==> config.mk <==
export PLATFORM = ihp-sg13g2
export DESIGN_NAME = keypad_scan_ctrl
export DESIGN_NICKNAME = d
export VERILOG_FILES = /design/src/rtl/keypad_scan_ctrl.sv
export SDC_FILE = /design/constraint.sdc
export NUM_CORES = 1
export LEC_CHECK = 0
export BUFFER_PORTS_ARGS = -buffer_cell sg13g2_buf_2
export CORE_ASPECT_RATIO = 1.1
export CORE_UTILIZATION = 30
export DETAILED_ROUTE_END_ITERATION = 10
export GPL_ROUTABILITY_DRIVEN = 0
export PLACE_DENSITY_LB_ADDON = 0.2
export SYNTH_ARGS = -nofsm -noshare
export SYNTH_HDL_FRONTEND = slang
export SYNTH_SLANG_ARGS = --single-unit
==> constraint.sdc <==
create_clock -name clk -period 3.1 [get_ports clk]
set_input_delay 0.155 -clock clk [delete_from_list [all_inputs] [get_ports clk]]
set_output_delay 0.155 -clock clk [all_outputs]
set_load 0.1 [all_outputs]
==> src/rtl/keypad_scan_ctrl.sv <==
// keypad_scan_ctrl
// Column-strobe scanner for a small matrix keypad. Rows are synchronized,
// sampled at the end of each column window, debounced per key over several
// full scans, and every debounced change is reported as a key event.
//
// Ports:
//   clk          system clock
//   rst_n        synchronous active-low reset
//   row_in       raw row sense lines (asynchronous, active high)
//   col_out      one-hot column drive, active high
//   key_valid    event available
//   key_ready    consumer accepts event
//   key_code     key index = row*COLS + col
//   key_pressed  1 = press, 0 = release
//   key_state    debounced key bitmap
//   dropped      sticky: an event was overwritten before it was reported
module keypad_scan_ctrl #(
   parameter int unsigned ROWS           = 2,
   parameter int unsigned COLS           = 2,
   parameter int unsigned SCAN_DIV       = 12000,
   parameter int unsigned DEBOUNCE_SCANS = 4
) (
   input  logic                                                  clk,
   input  logic                                                  rst_n,
   input  logic [ROWS-1:0]                                       row_in,
   output logic [COLS-1:0]                                       col_out,
   output logic                                                  key_valid,
   input  logic                                                  key_ready,
   output logic [((ROWS*COLS) > 1 ? $clog2(ROWS*COLS) : 1)-1:0]  key_code,
   output logic                                                  key_pressed,
   output logic [ROWS*COLS-1:0]                                  key_state,
   output logic                                                  dropped
);

   localparam int unsigned N  = ROWS * COLS;
   localparam int unsigned KW = (N > 1) ? $clog2(N) : 1;
   localparam int unsigned CW = (COLS > 1) ? $clog2(COLS) : 1;
   localparam int unsigned DW = $clog2(SCAN_DIV);
   localparam int unsigned BW = 4;

   typedef enum logic [1:0] {IDLE, DRIVE, UPDATE} state_t;

   state_t          state;
   logic [CW-1:0]   col;
   logic [DW-1:0]   div;
   logic [ROWS-1:0] row_s1, row_s2;
   logic [N-1:0]    raw, raw_next;
   logic [N-1:0]    deb, deb_next;
   logic [N-1:0]    pending, pend_next, pend_clr, flip;
   logic [BW-1:0]   cnt      [N];
   logic [BW-1:0]   cnt_next [N];
   logic            load_en;
   logic [KW-1:0]   load_idx;
   logic            drop_c;

   assign key_state = deb;

   // Raw capture at the last cycle of each column window
   always_comb begin
      raw_next = raw;
      if (state == DRIVE && div == DW'(SCAN_DIV - 1)) begin
         for (int unsigned r = 0; r < ROWS; r++) begin
            for (int unsigned c = 0; c < COLS; c++) begin
               if (col == CW'(c)) raw_next[r*COLS + c] = row_s2[r];
            end
         end
      end
   end

   // Per-key debounce, evaluated once per scan in UPDATE
   always_comb begin
      flip     = '0;
      deb_next = deb;
      for (int unsigned i = 0; i < N; i++) cnt_next[i] = cnt[i];
      if (state == UPDATE) begin
         for (int unsigned i = 0; i < N; i++) begin
            if (raw[i] == deb[i]) begin
               cnt_next[i] = '0;
            end else if (cnt[i] == BW'(DEBOUNCE_SCANS - 1)) begin
               deb_next[i] = ~deb[i];
               cnt_next[i] = '0;
               flip[i]     = 1'b1;
            end else begin
               cnt_next[i] = cnt[i] + BW'(1);
            end
         end
      end
   end

   // Event slot loading: lowest pending index wins; a same-cycle flip keeps
   // the pending bit set so the newer change is reported afterwards.
   always_comb begin
      load_en  = (|pending) && (!key_valid || key_ready);
      load_idx = '0;
      for (int i = int'(N) - 1; i >= 0; i--) begin
         if (pending[i]) load_idx = KW'(i);
      end
      pend_clr = '0;
      if (load_en) pend_clr[load_idx] = 1'b1;
      pend_next = (pending & ~pend_clr) | flip;
      drop_c    = |(pending & ~pend_clr & flip);
   end

   // Scan FSM, debounce state and output registers
   always_ff @(posedge clk) begin
      if (!rst_n) begin
         state       <= IDLE;
         col         <= '0;
         div         <= '0;
         col_out     <= '0;
         row_s1      <= '0;
         row_s2      <= '0;
         raw         <= '0;
         deb         <= '0;
         pending     <= '0;
         key_valid   <= 1'b0;
         key_code    <= '0;
         key_pressed <= 1'b0;
         dropped     <= 1'b0;
         for (int unsigned i = 0; i < N; i++) cnt[i] <= '0;
      end else begin
         row_s1  <= row_in;
         row_s2  <= row_s1;
         raw     <= raw_next;
         deb     <= deb_next;
         pending <= pend_next;
         for (int unsigned i = 0; i < N; i++) cnt[i] <= cnt_next[i];
         if (drop_c) dropped <= 1'b1;

         if (load_en) begin
            key_valid   <= 1'b1;
            key_code    <= load_idx;
            key_pressed <= deb[load_idx];
         end else if (key_ready) begin
            key_valid   <= 1'b0;
         end

         case (state)
            IDLE: begin
               state   <= DRIVE;
               col     <= '0;
               div     <= '0;
               col_out <= COLS'(1);
            end
            DRIVE: begin
               if (div == DW'(SCAN_DIV - 1)) begin
                  div <= '0;
                  if (col == CW'(COLS - 1)) begin
                     state   <= UPDATE;
                     col_out <= '0;
                  end else begin
                     col     <= col + CW'(1);
                     col_out <= col_out << 1;
                  end
               end else begin
                  div <= div + DW'(1);
               end
            end
            UPDATE: begin
               state   <= DRIVE;
               col     <= '0;
               div     <= '0;
               col_out <= COLS'(1);
            end
            default: begin
               state   <= IDLE;
               col_out <= '0;
            end
         endcase
      end
   end

endmodule

Word level (Yosys, flattened, before mapping)
Memory sizes are Yosys's and may differ from the RTL's.
Index checks and enable logic that the tools add are counted.
- register bits after elaboration: 40
- bits in writable memories: 16
- input port bits: 5
- output and inout port bits: 11
- word-level logic and storage cells: 121
- memories: 1
- add/subtract/negate cells: 6
- magnitude comparators: 2
- eq/ne operators: 13
- multiplexer cells: 46
- bitwise logic cells: 17
- reductions and logical operators: 19
- memories (name ; depth ; bits a word ; rd ports ; clocked after Yosys merged registers in ; wr ports ; line ; source):
    cnt ; 4 ; 4 ; 4 ; 0 ; 4 ; 50 ; logic [BW-1:0] cnt [N];
- operators with widths (operator ; number):
    2-to-1 mux 4 bit ; 14
    case mux 14 bit (2 select lines) ; 1
    adder 4 x 1 -> 4 bit, second input constant ; 4
    equality test 4 x 2 -> 1 bit, second input constant ; 4
    2-to-1 mux 1 bit ; 16
    2-to-1 mux 16 bit ; 1
    2-to-1 mux 2 bit ; 8
    adder 14 x 1 -> 14 bit, second input constant ; 1
    equality test 14 bit, second input constant ; 1
    2-to-1 mux 14 bit ; 1
    AND reduction 3 bit ; 4
    inverter 1 bit ; 9
    AND 4 bit ; 2
    case mux 2 bit (2 select lines) ; 2
    AND reduction 2 bit ; 4
    OR reduction 4 bit ; 2
    equality test 1 bit ; 4
    inverter 4 bit ; 1
    bitwise OR 1 bit ; 4
    bitwise OR 4 bit ; 1
    nonzero test 2 bit ; 2
    logical AND 1 bit ; 3
    less-than comparator 2 x 3 -> 1 bit, second input constant ; 1
    binary-select mux 1 bit (select 2 bit) ; 1
    12 further kinds ; 12

Longest topological paths before layout
Gate-level depths: netlist (run 1).
- depth after elaboration: 13
- mapped depth: 6
- depth with buffers taken out: 5

Least setup slack after synthesis (run 1)
OpenSTA, ideal clock, no wires.
- kind: register to register
- start point: reg deb[1], in the netlist key_state[1]
- end point: reg dropped
- data arrival time: 1265 ps
- slack: 1711 ps
- stages on the path, launching flop included: 6
- buffers on the path: 0
- period minus slack after synthesis: 1389 ps
- path through: dfrbpq_1 xnor2_1 or4_1 or2_1 and4_1 a21oi_1
- cells in the longest elaborated chain, start to end: 5
- RTL lines (item ; line ; source):
    start, declared ; 48 ; logic [N-1:0] deb, deb_next;
    start signal, assigned ; 125 ; deb <= deb_next;
    equality test 1 bit ; 77 ; if (raw[i] == deb[i]) begin
    2-to-1 mux 1 bit ; 77 ;
    2-to-1 mux 4 bit ; 75 ; if (state == UPDATE) begin
    AND 4 bit ; 101 ; drop_c = |(pending & ~pend_clr & flip);
    OR reduction 4 bit ; 101 ;
    end signal, assigned ; 119 ; dropped <= 1'b0;
    end signal, assigned ; 128 ; if (drop_c) dropped <= 1'b1;
    end, declared ; 32 ; output logic dropped
No other way between the ends.
A chain may end at the register's enable or synchronous reset.

Final worst setup path (run 1)
- start point: reg state[0]
- end point: reg dropped
- cells in the longest elaborated chain, start to end: 4
- RTL lines (item ; line ; source):
    start, declared ; 43 ; state_t state;
    start signal, assigned ; 107 ; state <= IDLE;
    start signal, assigned ; 140 ; state <= DRIVE;
    start signal, assigned ; 149 ; state <= UPDATE;
    equality test 2 bit ; 75 ;
    2-to-1 mux 4 bit ; 75 ;
    AND 4 bit ; 101 ;
    OR reduction 4 bit ; 101 ;
No other way between the ends.

==> results_tabular.tex, run 1 <==
\begin{tabular}{lr}
\hline
Metric & Value \\
\hline
\multicolumn{2}{l}{\textbf{Outcome}} \\
Run status & completed \\
\multicolumn{2}{l}{\textbf{STA}} \\
Actual transition at the worst max-transition pin & just under 0.3 ns \\
Worst setup slack after layout & $\sim$1.7 ns \\
Crit share post-route & 0.466 \\
Total Neg Setup Slack & 0 ns \\
Setup Skew & 0.00766 ns \\
RSZ-0062 raised after global routing & no \\
Number of max-slew violations in the final report & 0 \\
Final Hold Viols & 0 \\
Maximum clock frequency & about 690 MHz \\
Minimum period implied by the final worst setup slack & 1.45 ns \\
Number of max-fanout violations in the final report & 0 \\
Worst-case headroom to the max-slew limit & 0.882 \\
Final setup violation count & 0 \\
Fin Hold WS & roughly 0.079 ns \\
\multicolumn{2}{l}{\textbf{Placed design}} \\
Port bufs & 15 \\
Placed instance count & 377 \\
Half-perimeter wire length after detailed placement & about 5700 um \\
Area after detailed placement & 0.00561 mm2 \\
Worst-case setup slack after placement & $\sim$1.7 ns \\
\multicolumn{2}{l}{\textbf{Die}} \\
Starting utilization of the core area & 0.311 \\
Die height & 171 um \\
Core box area & 0.0163 mm2 \\
Total I/O pin count & 16 \\
Die outline area & $\sim$0.027 mm2 \\
Die X & 159 um \\
Number of placement rows & 35 \\
Well Taps & 0 \\
\multicolumn{2}{l}{\textbf{Clock tree}} \\
Count of H-tree levels built during CTS & 3 \\
Master cell of the clock root buffer & sg13g2\_buf\_4 \\
TritonCTS buffer count & 9 \\
Clock Sinks & 56 \\
Clock insertion delay at the later pin of the skew report & between 0.2 and 0.25 ns \\
Number of buffers added to fix hold violations after cts & 0 \\
Post-CTS Setup Repair Bufs & 0 \\
Worst-path clk slew & 0.05 ns \\
CTS tree & built \\
Maximum root-to-sink buffer count & 2 \\
Post-cts sizing count & 0 \\
\multicolumn{2}{l}{\textbf{Worst hold path}} \\
Tightest Hold Check Type & input pin to flip-flop \\
Origin of the worst min-delay path & row\_in[0] \\
Number of instances on the worst hold path & 2 \\
Terminating pin of the worst hold path & row\_s1[0]\$\_SDFF\_PN0\_ \\
\multicolumn{2}{l}{\textbf{Route}} \\
Routed wire length on Metal3 & $\sim$3300 um \\
Total vias in the final route & 2118 \\
Overall routed net length & around 7500 um \\
Mean number of vias per cell & 5.49 \\
Initial detailed-routing violation count & 83 \\
DRT Metal2 WL & 4160 um \\
Detailed Routing Iterations Pass 1 & 4 \\
Routed wire length per instance & approximately 19 um \\
Remaining antenna violation count after routing & 0 \\
Number of design rule violations left after detail routing & 0 \\
Routed Metal4 length & just under 40 um \\
\multicolumn{2}{l}{\textbf{Worst setup path}} \\
Critical path cell sequence & nand2b\_1, buf\_1, buf\_1, nor4\_1, nor2b\_1, nand3\_1, a21oi\_1 \\
Worst reg2reg setup slack & 1.65 ns \\
Worst path required time & 3.21 ns \\
RR Endpoint & dropped\$\_SDFFE\_PN0P\_ \\
Worst Reg2Reg Path Length in Cells & 7 \\
Crit Path Class & flip-flop to flip-flop \\
Nature of the critical path startpoint & flip-flop \\
Combined buffer and inverter count along the critical path & 2 \\
Maximum fanout count along the critical path & 8 \\
Cell mode on critical path & sg13g2\_buf\_1 \\
Reg-to-reg critical path startpoint & state[0]\$\_SDFFE\_PN0P\_ \\
Critical-path cell with the highest stage delay & sg13g2\_dfrbpq\_1 \\
Maximum cell stage delay along the critical path & 0.23 ns \\
Type of element capturing the critical path & flip-flop \\
Crit path max-delay family & simple AND/OR/NAND/NOR gates \\
Data arrival, critical path & between 1.5 and 2 ns \\
\multicolumn{2}{l}{\textbf{Finish}} \\
Proportion of layout cells with a drive suffix above 1 & 0.0699 \\
Post-route cell area & 0.00574 mm2 \\
P\&R area growth vs syn & 13.2\% \\
Layout net count & a little under 400 \\
Ant. Diodes & 0 \\
FF+latch area & 0.00274 mm2 \\
Number of standard cells in the final layout excluding fillers & 386 \\
Multi-input combinational cell area & 0.00217 mm2 \\
Count of fill cells added during filler insertion & 1090 \\
Final Util & 0.352 \\
\multicolumn{2}{l}{\textbf{Global route}} \\
First-pass GRT wire length & 12400 um \\
Global-route usage over all layers & 0.0399 \\
Number of global-route vias before repair & slightly above 2000 \\
Number of antenna violations at the first check in global routing & 0 \\
Grt ovf & 0 \\
Maximum number of pins on one net before global-route repair & 9 \\
\multicolumn{2}{l}{\textbf{Synthesis}} \\
Yosys Warn Count & 1 \\
Post-synthesis sequential area ratio & 0.541 \\
Cell count after synthesis & between 300 and 400 \\
Post-synthesis instance area & 0.00507 mm2 \\
Average instance area after synthesis & 16.6 um2 \\
Count of different cell masters after synthesis & 31 \\
Flip-flop and latch count after synthesis & 56 \\
\multicolumn{2}{l}{\textbf{Pwr}} \\
Static leakage power & 670 nW \\
Overall power after layout & around 1.3 mW \\
IR drop worst, VDD & 2530 uV \\
Pwr Density & between 200 and 250 mW/mm2 \\
\multicolumn{2}{l}{\textbf{Job}} \\
\# Max-Cap Violations & 0 \\
\hline
\end{tabular}
[flip-flops by register name, summed over array words and instances, names as in the netlist, 2 cells and up]
signal / flops
cnt: 16
div: 14
key_state: 4
pending: 4
raw: 4
col_out: 2
key_code: 2
row_s1: 2
row_s2: 2
state: 2
[cells in the final DEF, fill, tap and decap left out]
cell type,instances
sg13g2_xor2_1,6
sg13g2_xnor2_1,10
sg13g2_nor4_2,1
sg13g2_mux2_1,4
sg13g2_or2_1,3
sg13g2_nor3_2,1
sg13g2_buf_1,11
sg13g2_buf_4,9
sg13g2_nand3_1,10
sg13g2_o21ai_1,26
sg13g2_a221oi_1,1
sg13g2_and3_1,1
sg13g2_a21oi_1,31
sg13g2_tiehi,56
sg13g2_nor2b_1,13
sg13g2_nand2b_1,6
sg13g2_dfrbpq_1,56
sg13g2_inv_1,13
sg13g2_nand3b_1,1
sg13g2_nor2_2,1
sg13g2_a22oi_1,8
sg13g2_nor4_1,4
sg13g2_nand2_1,21
sg13g2_or4_1,3
sg13g2_buf_2,15
sg13g2_nor3_1,8
sg13g2_and4_1,2
sg13g2_and2_1,17
sg13g2_nand4_1,5
sg13g2_nor2_1,39
sg13g2_or3_1,1
sg13g2_a21o_1,3
[worst max path at each step]
stage / startpoint / end / slack [ns] / cells past startpoint
finish: state[0]$_SDFFE_PN0P_ / dropped$_SDFFE_PN0P_ / 1.65 / 7
global route: state[0]$_SDFFE_PN0P_ / dropped$_SDFFE_PN0P_ / 1.51 / 7
CTS: state[0]$_SDFFE_PN0P_ / dropped$_SDFFE_PN0P_ / 1.67 / 7
detailed placement: state[0]$_SDFFE_PN0P_ / dropped$_SDFFE_PN0P_ / 1.69 / 7
global placement: state[0]$_SDFFE_PN0P_ / dropped$_SDFFE_PN0P_ / 1.73 / 7
floorplan: key_state[1]$_SDFFE_PN0P_ / dropped$_SDFFE_PN0P_ / 1.71 / 5
[synth_stat cells]
master	count	share of area
sg13g2_nor2_2	1	0.0021
sg13g2_a22oi_1	8	0.017
sg13g2_mux2_1	4	0.014
sg13g2_buf_1	7	0.010
sg13g2_nor3_2	1	0.0032
sg13g2_nor4_2	1	0.0043
sg13g2_and4_1	2	0.0057
sg13g2_nor2_1	39	0.056
sg13g2_nand4_1	5	0.011
sg13g2_nor4_1	4	0.0086
sg13g2_or2_1	3	0.0054
sg13g2_a221oi_1	1	0.0029
sg13g2_tiehi	1	0.0014
sg13g2_inv_1	13	0.014
sg13g2_buf_2	3	0.0054
sg13g2_xnor2_1	10	0.029
sg13g2_and3_1	1	0.0025
sg13g2_nor3_1	8	0.014
sg13g2_xor2_1	6	0.017
sg13g2_dfrbpq_1	56	0.54
sg13g2_or4_1	3	0.0086
sg13g2_nor2b_1	13	0.023
sg13g2_nand2_1	21	0.030
sg13g2_nand3_1	10	0.018
sg13g2_or3_1	1	0.0025
sg13g2_and2_1	17	0.030
sg13g2_o21ai_1	26	0.047
sg13g2_nand2b_1	6	0.011
sg13g2_a21o_1	3	0.0075
sg13g2_nand3b_1	1	0.0025
sg13g2_a21oi_1	31	0.055
[worst register-to-register path, stage delays in order, from the launching register on]
cell	delay (ns)
sg13g2_dfrbpq_1	0.23
sg13g2_nand2b_1	0.15
sg13g2_buf_1	0.17
sg13g2_buf_1	0.17
sg13g2_nor4_1	0.21
sg13g2_nor2b_1	0.20
sg13g2_nand3_1	0.11
sg13g2_a21oi_1	0.07
[power breakdown]
group          switching [mW]  internal [mW]  total, mW
combinational          0.0201        0.00650     0.0266
clock                   0.149          0.107      0.257
sequential            0.00219          0.977      0.979
[cells by family (layout without fill, tap and decap cells)]
kind of cell    count (synthesis)  after routing  synth area share
mux                             4              4            0.0143
buf+inv                        23             48            0.0293
flops                          56             56             0.541
xor+xnor                       16             16            0.0458
simple gates                  137            137             0.239
compound gates                 69             69             0.129
other cells                     1             56           0.00143
[metal layers]
layer   vias up  part of all wire  global-route usage
Metal5        -                 0                   0
Metal4        0            0.0052                   0
Metal3       14              0.44              0.0621
Metal2      903              0.56               0.103
Metal1     1201                 -                   -
[cell type report]
| type | count | area share |
|---|---|---|
| repair buffers | 26 | 0.0376 |
| multi-input cells | 226 | 0.378 |
| flip-flops and latches | 56 | 0.478 |
| tie cells | 56 | 0.0708 |
| clock buffers | 9 | 0.0228 |
| inverters | 13 | 0.0123 |
Power figures use the tool's default switching activity.
==> run 2, diff against run 1 <==
==> constraint.sdc (replaced) <==
create_clock -name clk -period 1.42 [get_ports clk]
set_input_delay 0.071 -clock clk [delete_from_list [all_inputs] [get_ports clk]]
set_output_delay 0.071 -clock clk [all_outputs]
set_load 0.1 [all_outputs]
==> run 2 against run 1 <==
Net effect:
- core utilization up 0.57 points
- clock skew is 0.0057 ns lower
- worst setup slack worse by 1.5 ns
- largest power group unchanged
- sequential power is 120% higher
- non-clock buffer count grew 10
- critical path type unchanged
- global-route usage is 0.23 points higher
- wire length up 6.7%
- cell count up 2.6%
- via count grew 3.3%
- highest routed layer unchanged
==> results_tabular.tex, run 2 (synthesis results as in run 1) <==
\begin{tabular}{lr}
\hline
Metric & Value \\
\hline
\multicolumn{2}{l}{\textbf{Route}} \\
Number of design rule violations left after detail routing & 0 (unchanged) \\
Initial detailed-routing violation count & 103 (+24\%) \\
Total vias in the final route & 2188 (+3.3\%) \\
Routed wire length per instance & 20.1 um (+4.0\%) \\
Mean number of vias per cell & 5.53 (+0.70\%) \\
Overall routed net length & 7960 um (+6.7\%) \\
Remaining antenna violation count after routing & 0 (unchanged) \\
Detailed Routing Iterations Pass 1 & 4 (unchanged) \\
\multicolumn{2}{l}{\textbf{Finish}} \\
Ant. Diodes & 0 (unchanged) \\
Most frequent cells in the layout & sg13g2\_dfrbpq\_1 (56), sg13g2\_tiehi (56), sg13g2\_nor2\_1 (39) \\
Largest Register & cnt \\
Post-route cell area & 0.00583 mm2 (+1.6\%) \\
Multi-input combinational cell area & 0.00217 mm2 (unchanged) \\
P\&R area growth vs syn & 15.0\% \\
Proportion of layout cells with a drive suffix above 1 & 0.0707 (+0.000759) \\
Layout net count & 403 (+2.5\%) \\
Count of fill cells added during filler insertion & 1060 (-2.8\%) \\
FF+latch area & 0.00274 mm2 (unchanged) \\
Number of flip-flops in the largest register & 16 (unchanged) \\
Registers with the most flip-flops & cnt: 16 flops, div: 14 flops \\
\multicolumn{2}{l}{\textbf{Die}} \\
Total I/O pin count & 16 (unchanged) \\
Number of placement rows & 35 (unchanged) \\
Well Taps & 0 (unchanged) \\
Starting utilization of the core area & 0.311 (unchanged) \\
Core box area & 0.0163 mm2 (unchanged) \\
Die X & 159 um (unchanged) \\
Die outline area & 0.0272 mm2 (unchanged) \\
Die height & 171 um (unchanged) \\
\multicolumn{2}{l}{\textbf{Global route}} \\
Grt ovf & 0 (unchanged) \\
First-pass GRT wire length & 13200 um (+6.4\%) \\
Global-route usage over all layers & 0.0422 (+0.00230) \\
Maximum number of pins on one net before global-route repair & 9 (unchanged) \\
Number of antenna violations at the first check in global routing & 0 (unchanged) \\
Number of global-route vias before repair & 2185 (+5.5\%) \\
\multicolumn{2}{l}{\textbf{Pwr}} \\
Static leakage power & 669 nW (-0.15\%) \\
IR drop worst, VDD & 5290 uV (+110\%) \\
Pwr Density & 475 mW/mm2 (+120\%) \\
\multicolumn{2}{l}{\textbf{Clock tree}} \\
Clock Sinks & 56 (unchanged) \\
Maximum root-to-sink buffer count & 2 (unchanged) \\
Worst-path clk slew & 0.05 ns (about the same) \\
TritonCTS buffer count & 9 (unchanged) \\
CTS tree & built \\
Count of H-tree levels built during CTS & 3 (unchanged) \\
Master cell of the clock root buffer & sg13g2\_buf\_4 \\
Clock insertion delay at the later pin of the skew report & 0.24 ns (about the same) \\
Post-cts sizing count & 0 (unchanged) \\
\multicolumn{2}{l}{\textbf{Worst setup path}} \\
Maximum cell stage delay along the critical path & 0.22 ns (about the same) \\
Nature of the critical path startpoint & flip-flop \\
Maximum fanout count along the critical path & 8 (unchanged) \\
Type of element capturing the critical path & flip-flop \\
Worst path required time & 1.55 ns (-1.66 ns) \\
Data arrival, critical path & 1.42 ns (-0.13 ns) \\
Critical path cell sequence & nand4\_1, nor2\_2, and2\_1, buf\_1, a21o\_1, nor2\_1 \\
Critical-path cell with the highest stage delay & sg13g2\_dfrbpq\_1 \\
Crit Path Class & flip-flop to flip-flop \\
\multicolumn{2}{l}{\textbf{Placed design}} \\
Area after detailed placement & 0.00567 mm2 (+1.1\%) \\
Port bufs & 15 (unchanged) \\
Half-perimeter wire length after detailed placement & 6010 um (+4.8\%) \\
\multicolumn{2}{l}{\textbf{Outcome}} \\
Run status & completed \\
\multicolumn{2}{l}{\textbf{STA}} \\
Worst-case headroom to the max-slew limit & 0.884 (+0.00198) \\
Minimum period implied by the final worst setup slack & 1.29 ns (-0.158 ns) \\
Actual transition at the worst max-transition pin & 0.291 ns (-0.00496 ns) \\
Number of max-slew violations in the final report & 0 (unchanged) \\
Fin Hold WS & 0.0317 ns (-0.0470 ns) \\
Crit share post-route & 0.907 (+0.441) \\
Number of max-fanout violations in the final report & 0 (unchanged) \\
Final Hold Viols & 0 (unchanged) \\
RSZ-0062 raised after global routing & no \\
Final setup violation count & 0 (unchanged) \\
Setup Skew & 0.00197 ns (-0.00569 ns) \\
Maximum clock frequency & 776 MHz (+12\%) \\
Total Neg Setup Slack & 0 ns (unchanged) \\
\multicolumn{2}{l}{\textbf{Worst hold path}} \\
Tightest Hold Check Type & input pin to flip-flop \\
\multicolumn{2}{l}{\textbf{Job}} \\
\# Max-Cap Violations & 0 (unchanged) \\
\hline
\end{tabular}
## run 2: changes by cell type in the layout (fill, tap and decap cells not counted), sizes merged
| cell | change |
|---|---|
| buf | +8 |
| dlygate4sd3 | +2 |
## run 2: timing repair
item | CTS | global route
hold buffers | 2 | 0
hold endpoints to repair | 2 | 0
setup buffers | 0 | 0
## run 2: per-stage QoR
step	worst slack, ns	power [mW]	instances	utilization
after floorplan	0.0306	2.21	361	-
after global placement	0.169	2.23	385	0.347
after detailed placement	0.158	2.23	385	0.347
after CTS	0.139	2.81	396	0.357
after global routing	0.00712	2.86	396	0.357
final	0.132	2.77	396	0.357
## run 2: power breakdown
part	total, mW	switching (mW)	internal, mW
Combinational	0.0648	0.0464	0.0183
Sequential	2.14	0.00389	2.13
Clock	0.571	0.336	0.234
## run 2: cell type report
cell class,count,share of cell area
inverters,13,0.0121
multi-input cells,226,0.372
repair buffers,36,0.0529
flip-flops and latches,56,0.470
tie cells,56,0.0697
clock buffers,9,0.0224
## run 2: routing by layer
metal	global-route usage	vias to the layer above	wire (um)
Metal1	-	1218	-
Metal2	0.113	941	4460
Metal3	0.0625	29	3420
Metal4	0	0	88
Metal5	0	-	0
## run 2: worst paths after layout
| check | depth (start not counted) | start | to | slack, ns |
|---|---|---|---|---|
| hold / removal | 3 | rst_n | key_code[0]$_SDFFE_PN0P_ | 0.03 |
| setup / recovery | 6 | div[4]$_SDFFE_PN0P_ | div[6]$_SDFFE_PN0P_ | 0.13 |
| setup reg to reg | 6 | div[4]$_SDFFE_PN0P_ | div[6]$_SDFFE_PN0P_ | 0.13 |
| hold reg to reg | 1 | row_s1[1]$_SDFF_PN0_ | row_s2[1]$_SDFF_PN0_ | 0.27 |
## run 2: worst max-delay path, delay by kind of cell (launching register included)
kind                   cells  cell delay [ns]
AND/OR/NAND/NOR            4             0.66
flip-flops                 1             0.22
AO/OA/AOI/OAI              1             0.14
buffers and inverters      1             0.15
==> run 3, diff against run 2 <==
--- a/config.mk
+++ b/config.mk
@@ -10,6 +10,7 @@
 export CORE_UTILIZATION = 30
 export DETAILED_ROUTE_END_ITERATION = 10
 export GPL_ROUTABILITY_DRIVEN = 0
+export GPL_TIMING_DRIVEN = 0
 export PLACE_DENSITY_LB_ADDON = 0.2
 export SYNTH_ARGS = -nofsm -noshare
 export SYNTH_HDL_FRONTEND = slang
==> run 3 against run 2 <==
Net effect:
- hold slack improved by 0.025 ns
- fmax decreased by 2.1%
- clock skew increased by 0.0039 ns
- die area unchanged
- flip-flop and latch count unchanged
- core utilization increased by 0.51 points
- combinational power increased by 3.9%
- sequential power about the same
- clock power about the same
- count of clock-buffer cells in the layout unchanged
- worst setup slack got worse by 0.028 ns
- largest cell class unchanged
- highest routed layer unchanged
==> results_tabular.tex, run 3 (synthesis results as in run 1) <==
\begin{tabular}{lr}
\hline
Metric & Value \\
\hline
\multicolumn{2}{l}{\textbf{Worst setup path}} \\
Worst path required time & 1.55 ns (about the same) \\
Type of element capturing the critical path & flip-flop \\
RR Endpoint & raw[1]\$\_SDFFE\_PN0P\_ \\
Reg-to-reg critical path startpoint & div[9]\$\_SDFFE\_PN0P\_ \\
Data arrival, critical path & 1.44 ns (+0.02 ns) \\
Crit Path Class & flip-flop to flip-flop \\
Worst Reg2Reg Path Length in Cells & 6 (unchanged) \\
Nature of the critical path startpoint & flip-flop \\
Worst reg2reg setup slack & 0.10 ns (-0.03 ns) \\
Maximum fanout count along the critical path & 6 (-2) \\
\multicolumn{2}{l}{\textbf{STA}} \\
Number of max-slew violations in the final report & 0 (unchanged) \\
Crit share post-route & 0.927 (+0.0199) \\
Total Neg Setup Slack & 0 ns (unchanged) \\
Actual transition at the worst max-transition pin & 0.297 ns (+0.00522 ns) \\
Final setup violation count & 0 (unchanged) \\
RSZ-0062 raised after global routing & no \\
Maximum clock frequency & 760 MHz (-2.1\%) \\
Worst-case headroom to the max-slew limit & 0.882 (-0.00208) \\
Setup Skew & 0.00589 ns (+0.00392 ns) \\
Final Hold Viols & 0 (unchanged) \\
Number of max-fanout violations in the final report & 0 (unchanged) \\
Minimum period implied by the final worst setup slack & 1.32 ns (+0.0283 ns) \\
\multicolumn{2}{l}{\textbf{Route}} \\
Routed wire length per instance & 20.7 um (+2.8\%) \\
Total vias in the final route & 2227 (+1.8\%) \\
Initial detailed-routing violation count & 87 (-16\%) \\
Remaining antenna violation count after routing & 0 (unchanged) \\
Detailed Routing Iterations Pass 1 & 4 (unchanged) \\
Mean number of vias per cell & 5.54 (+0.26\%) \\
Overall routed net length & 8310 um (+4.3\%) \\
Number of design rule violations left after detail routing & 0 (unchanged) \\
\multicolumn{2}{l}{\textbf{Clock tree}} \\
Count of H-tree levels built during CTS & 3 (unchanged) \\
Clock insertion delay at the later pin of the skew report & 0.24 ns (about the same) \\
Master cell of the clock root buffer & sg13g2\_buf\_4 \\
Maximum root-to-sink buffer count & 2 (unchanged) \\
CTS tree & built \\
Worst-path clk slew & 0.05 ns (about the same) \\
Clock Sinks & 56 (unchanged) \\
TritonCTS buffer count & 9 (unchanged) \\
\multicolumn{2}{l}{\textbf{Pwr}} \\
Static leakage power & 665 nW (-0.69\%) \\
IR drop worst, VDD & 5330 uV (+0.63\%) \\
Overall power after layout & 2.77 mW (about the same) \\
Pwr Density & 469 mW/mm2 (-1.4\%) \\
\multicolumn{2}{l}{\textbf{Die}} \\
Total I/O pin count & 16 (unchanged) \\
Die X & 159 um (unchanged) \\
Starting utilization of the core area & 0.311 (unchanged) \\
Die outline area & 0.0272 mm2 (unchanged) \\
Die height & 171 um (unchanged) \\
Number of placement rows & 35 (unchanged) \\
Well Taps & 0 (unchanged) \\
Core box area & 0.0163 mm2 (unchanged) \\
\multicolumn{2}{l}{\textbf{Finish}} \\
Largest Register & cnt \\
Layout net count & 409 (+1.5\%) \\
Proportion of layout cells with a drive suffix above 1 & 0.0896 (+0.0188) \\
P\&R area growth vs syn & 16.6\% \\
Most frequent cells in the layout & sg13g2\_dfrbpq\_1 (56), sg13g2\_tiehi (56), sg13g2\_nor2\_1 (39) \\
Multi-input combinational cell area & 0.00219 mm2 (+0.67\%) \\
Registers with the most flip-flops & cnt: 16 flops, div: 14 flops \\
Ant. Diodes & 0 (unchanged) \\
FF+latch area & 0.00274 mm2 (unchanged) \\
Final Util & 0.362 (+0.00511) \\
Number of flip-flops in the largest register & 16 (unchanged) \\
Count of fill cells added during filler insertion & 1066 (+0.57\%) \\
Number of standard cells in the final layout excluding fillers & 402 (+1.5\%) \\
\multicolumn{2}{l}{\textbf{Global route}} \\
Grt ovf & 0 (unchanged) \\
Number of antenna violations at the first check in global routing & 0 (unchanged) \\
First-pass GRT wire length & 13500 um (+2.2\%) \\
Global-route usage over all layers & 0.0437 (+0.00153) \\
Maximum number of pins on one net before global-route repair & 9 (unchanged) \\
Number of global-route vias before repair & 2130 (-2.5\%) \\
\multicolumn{2}{l}{\textbf{Placed design}} \\
Port bufs & 14 (-1) \\
Half-perimeter wire length after detailed placement & 6190 um (+3.0\%) \\
Placed instance count & 385 (unchanged) \\
\multicolumn{2}{l}{\textbf{Worst hold path}} \\
Terminating pin of the worst hold path & key\_pressed\$\_SDFFE\_PN0P\_ \\
Tightest Hold Check Type & input pin to flip-flop \\
Origin of the worst min-delay path & key\_ready \\
Number of instances on the worst hold path & 3 (unchanged) \\
\multicolumn{2}{l}{\textbf{Outcome}} \\
Run status & completed \\
\multicolumn{2}{l}{\textbf{Job}} \\
\# Max-Cap Violations & 0 (unchanged) \\
\hline
\end{tabular}
==> run 3: layout make-up <==
type,count,share of cell area
flip-flops and latches,56,0.464
multi-input cells,226,0.370
tie cells,56,0.0687
repair buffers,32,0.0506
clock buffers,9,0.0221
plain buffers,10,0.0132
inverters,13,0.0120
==> run 3: power breakdown <==
| group | total (mW) | switching (mW) | internal [mW] |
|---|---|---|---|
| logic | 0.0673 | 0.0472 | 0.0201 |
| clock network | 0.568 | 0.333 | 0.234 |
| registers | 2.14 | 0.00499 | 2.13 |
| total | 2.77 | 0.385 | 2.39 |
==> run 3: critical path, stage by stage, from the launching register on <==
cell and delay (ns):
sg13g2_dfrbpq_1 0.24, sg13g2_nand3_1 0.13, sg13g2_nor4_2 0.17, sg13g2_buf_2 0.15, sg13g2_nand4_1 0.24, sg13g2_mux2_1 0.19, sg13g2_and2_1 0.08
==> run 3: metrics by stage <==
| step | hold slack [ns] | setup WS [ns] | cell area [um2] |
|---|---|---|---|
| 3_5_place_dp | 0.230 | -0.0260 | 5670 |
| 2_1_floorplan | 0.162 | 0.0306 | 5470 |
| 5_1_grt | 0.0437 | 0.00361 | 5910 |
| 6_report | 0.0564 | 0.103 | 5910 |
| 3_3_place_gp | 0.229 | 0.0467 | 5600 |
| 4_1_cts | 0.0457 | 0.0172 | 5850 |
==> run 3: routing by layer <==
metal | global-route usage | up-vias | wire length [um]
Metal1 | - | 1233 | -
Metal5 | 0 | - | 0
Metal3 | 0.0630 | 26 | 3450
Metal4 | 0 | 0 | 92
Metal2 | 0.120 | 968 | 4770
==> run 3: timing repair <==
item                                    in CTS  in global routing
endpoints found under the hold margin        4                  0
setup buffers                                0                  5
endpoints found under the setup margin       4                 20
gates resized for setup                      1                  4
pin swaps                                    1                  4
cloned                                       0                  0
hold buffers                                 3                  0
==> run 3: worst max-delay path by stage <==
stage	start	to	slack [ns]	cells past startpoint
after global routing	div[9]$_SDFFE_PN0P_	raw[2]$_SDFFE_PN0P_	0.004	6
final	div[9]$_SDFFE_PN0P_	raw[1]$_SDFFE_PN0P_	0.10	6
after floorplan	key_state[1]$_SDFFE_PN0P_	dropped$_SDFFE_PN0P_	0.03	5
after detailed placement	state[0]$_SDFFE_PN0P_	dropped$_SDFFE_PN0P_	-0.03	7
after CTS	div[9]$_SDFFE_PN0P_	state[0]$_SDFFE_PN0P_	0.02	7
after global placement	state[0]$_SDFFE_PN0P_	dropped$_SDFFE_PN0P_	0.05	6
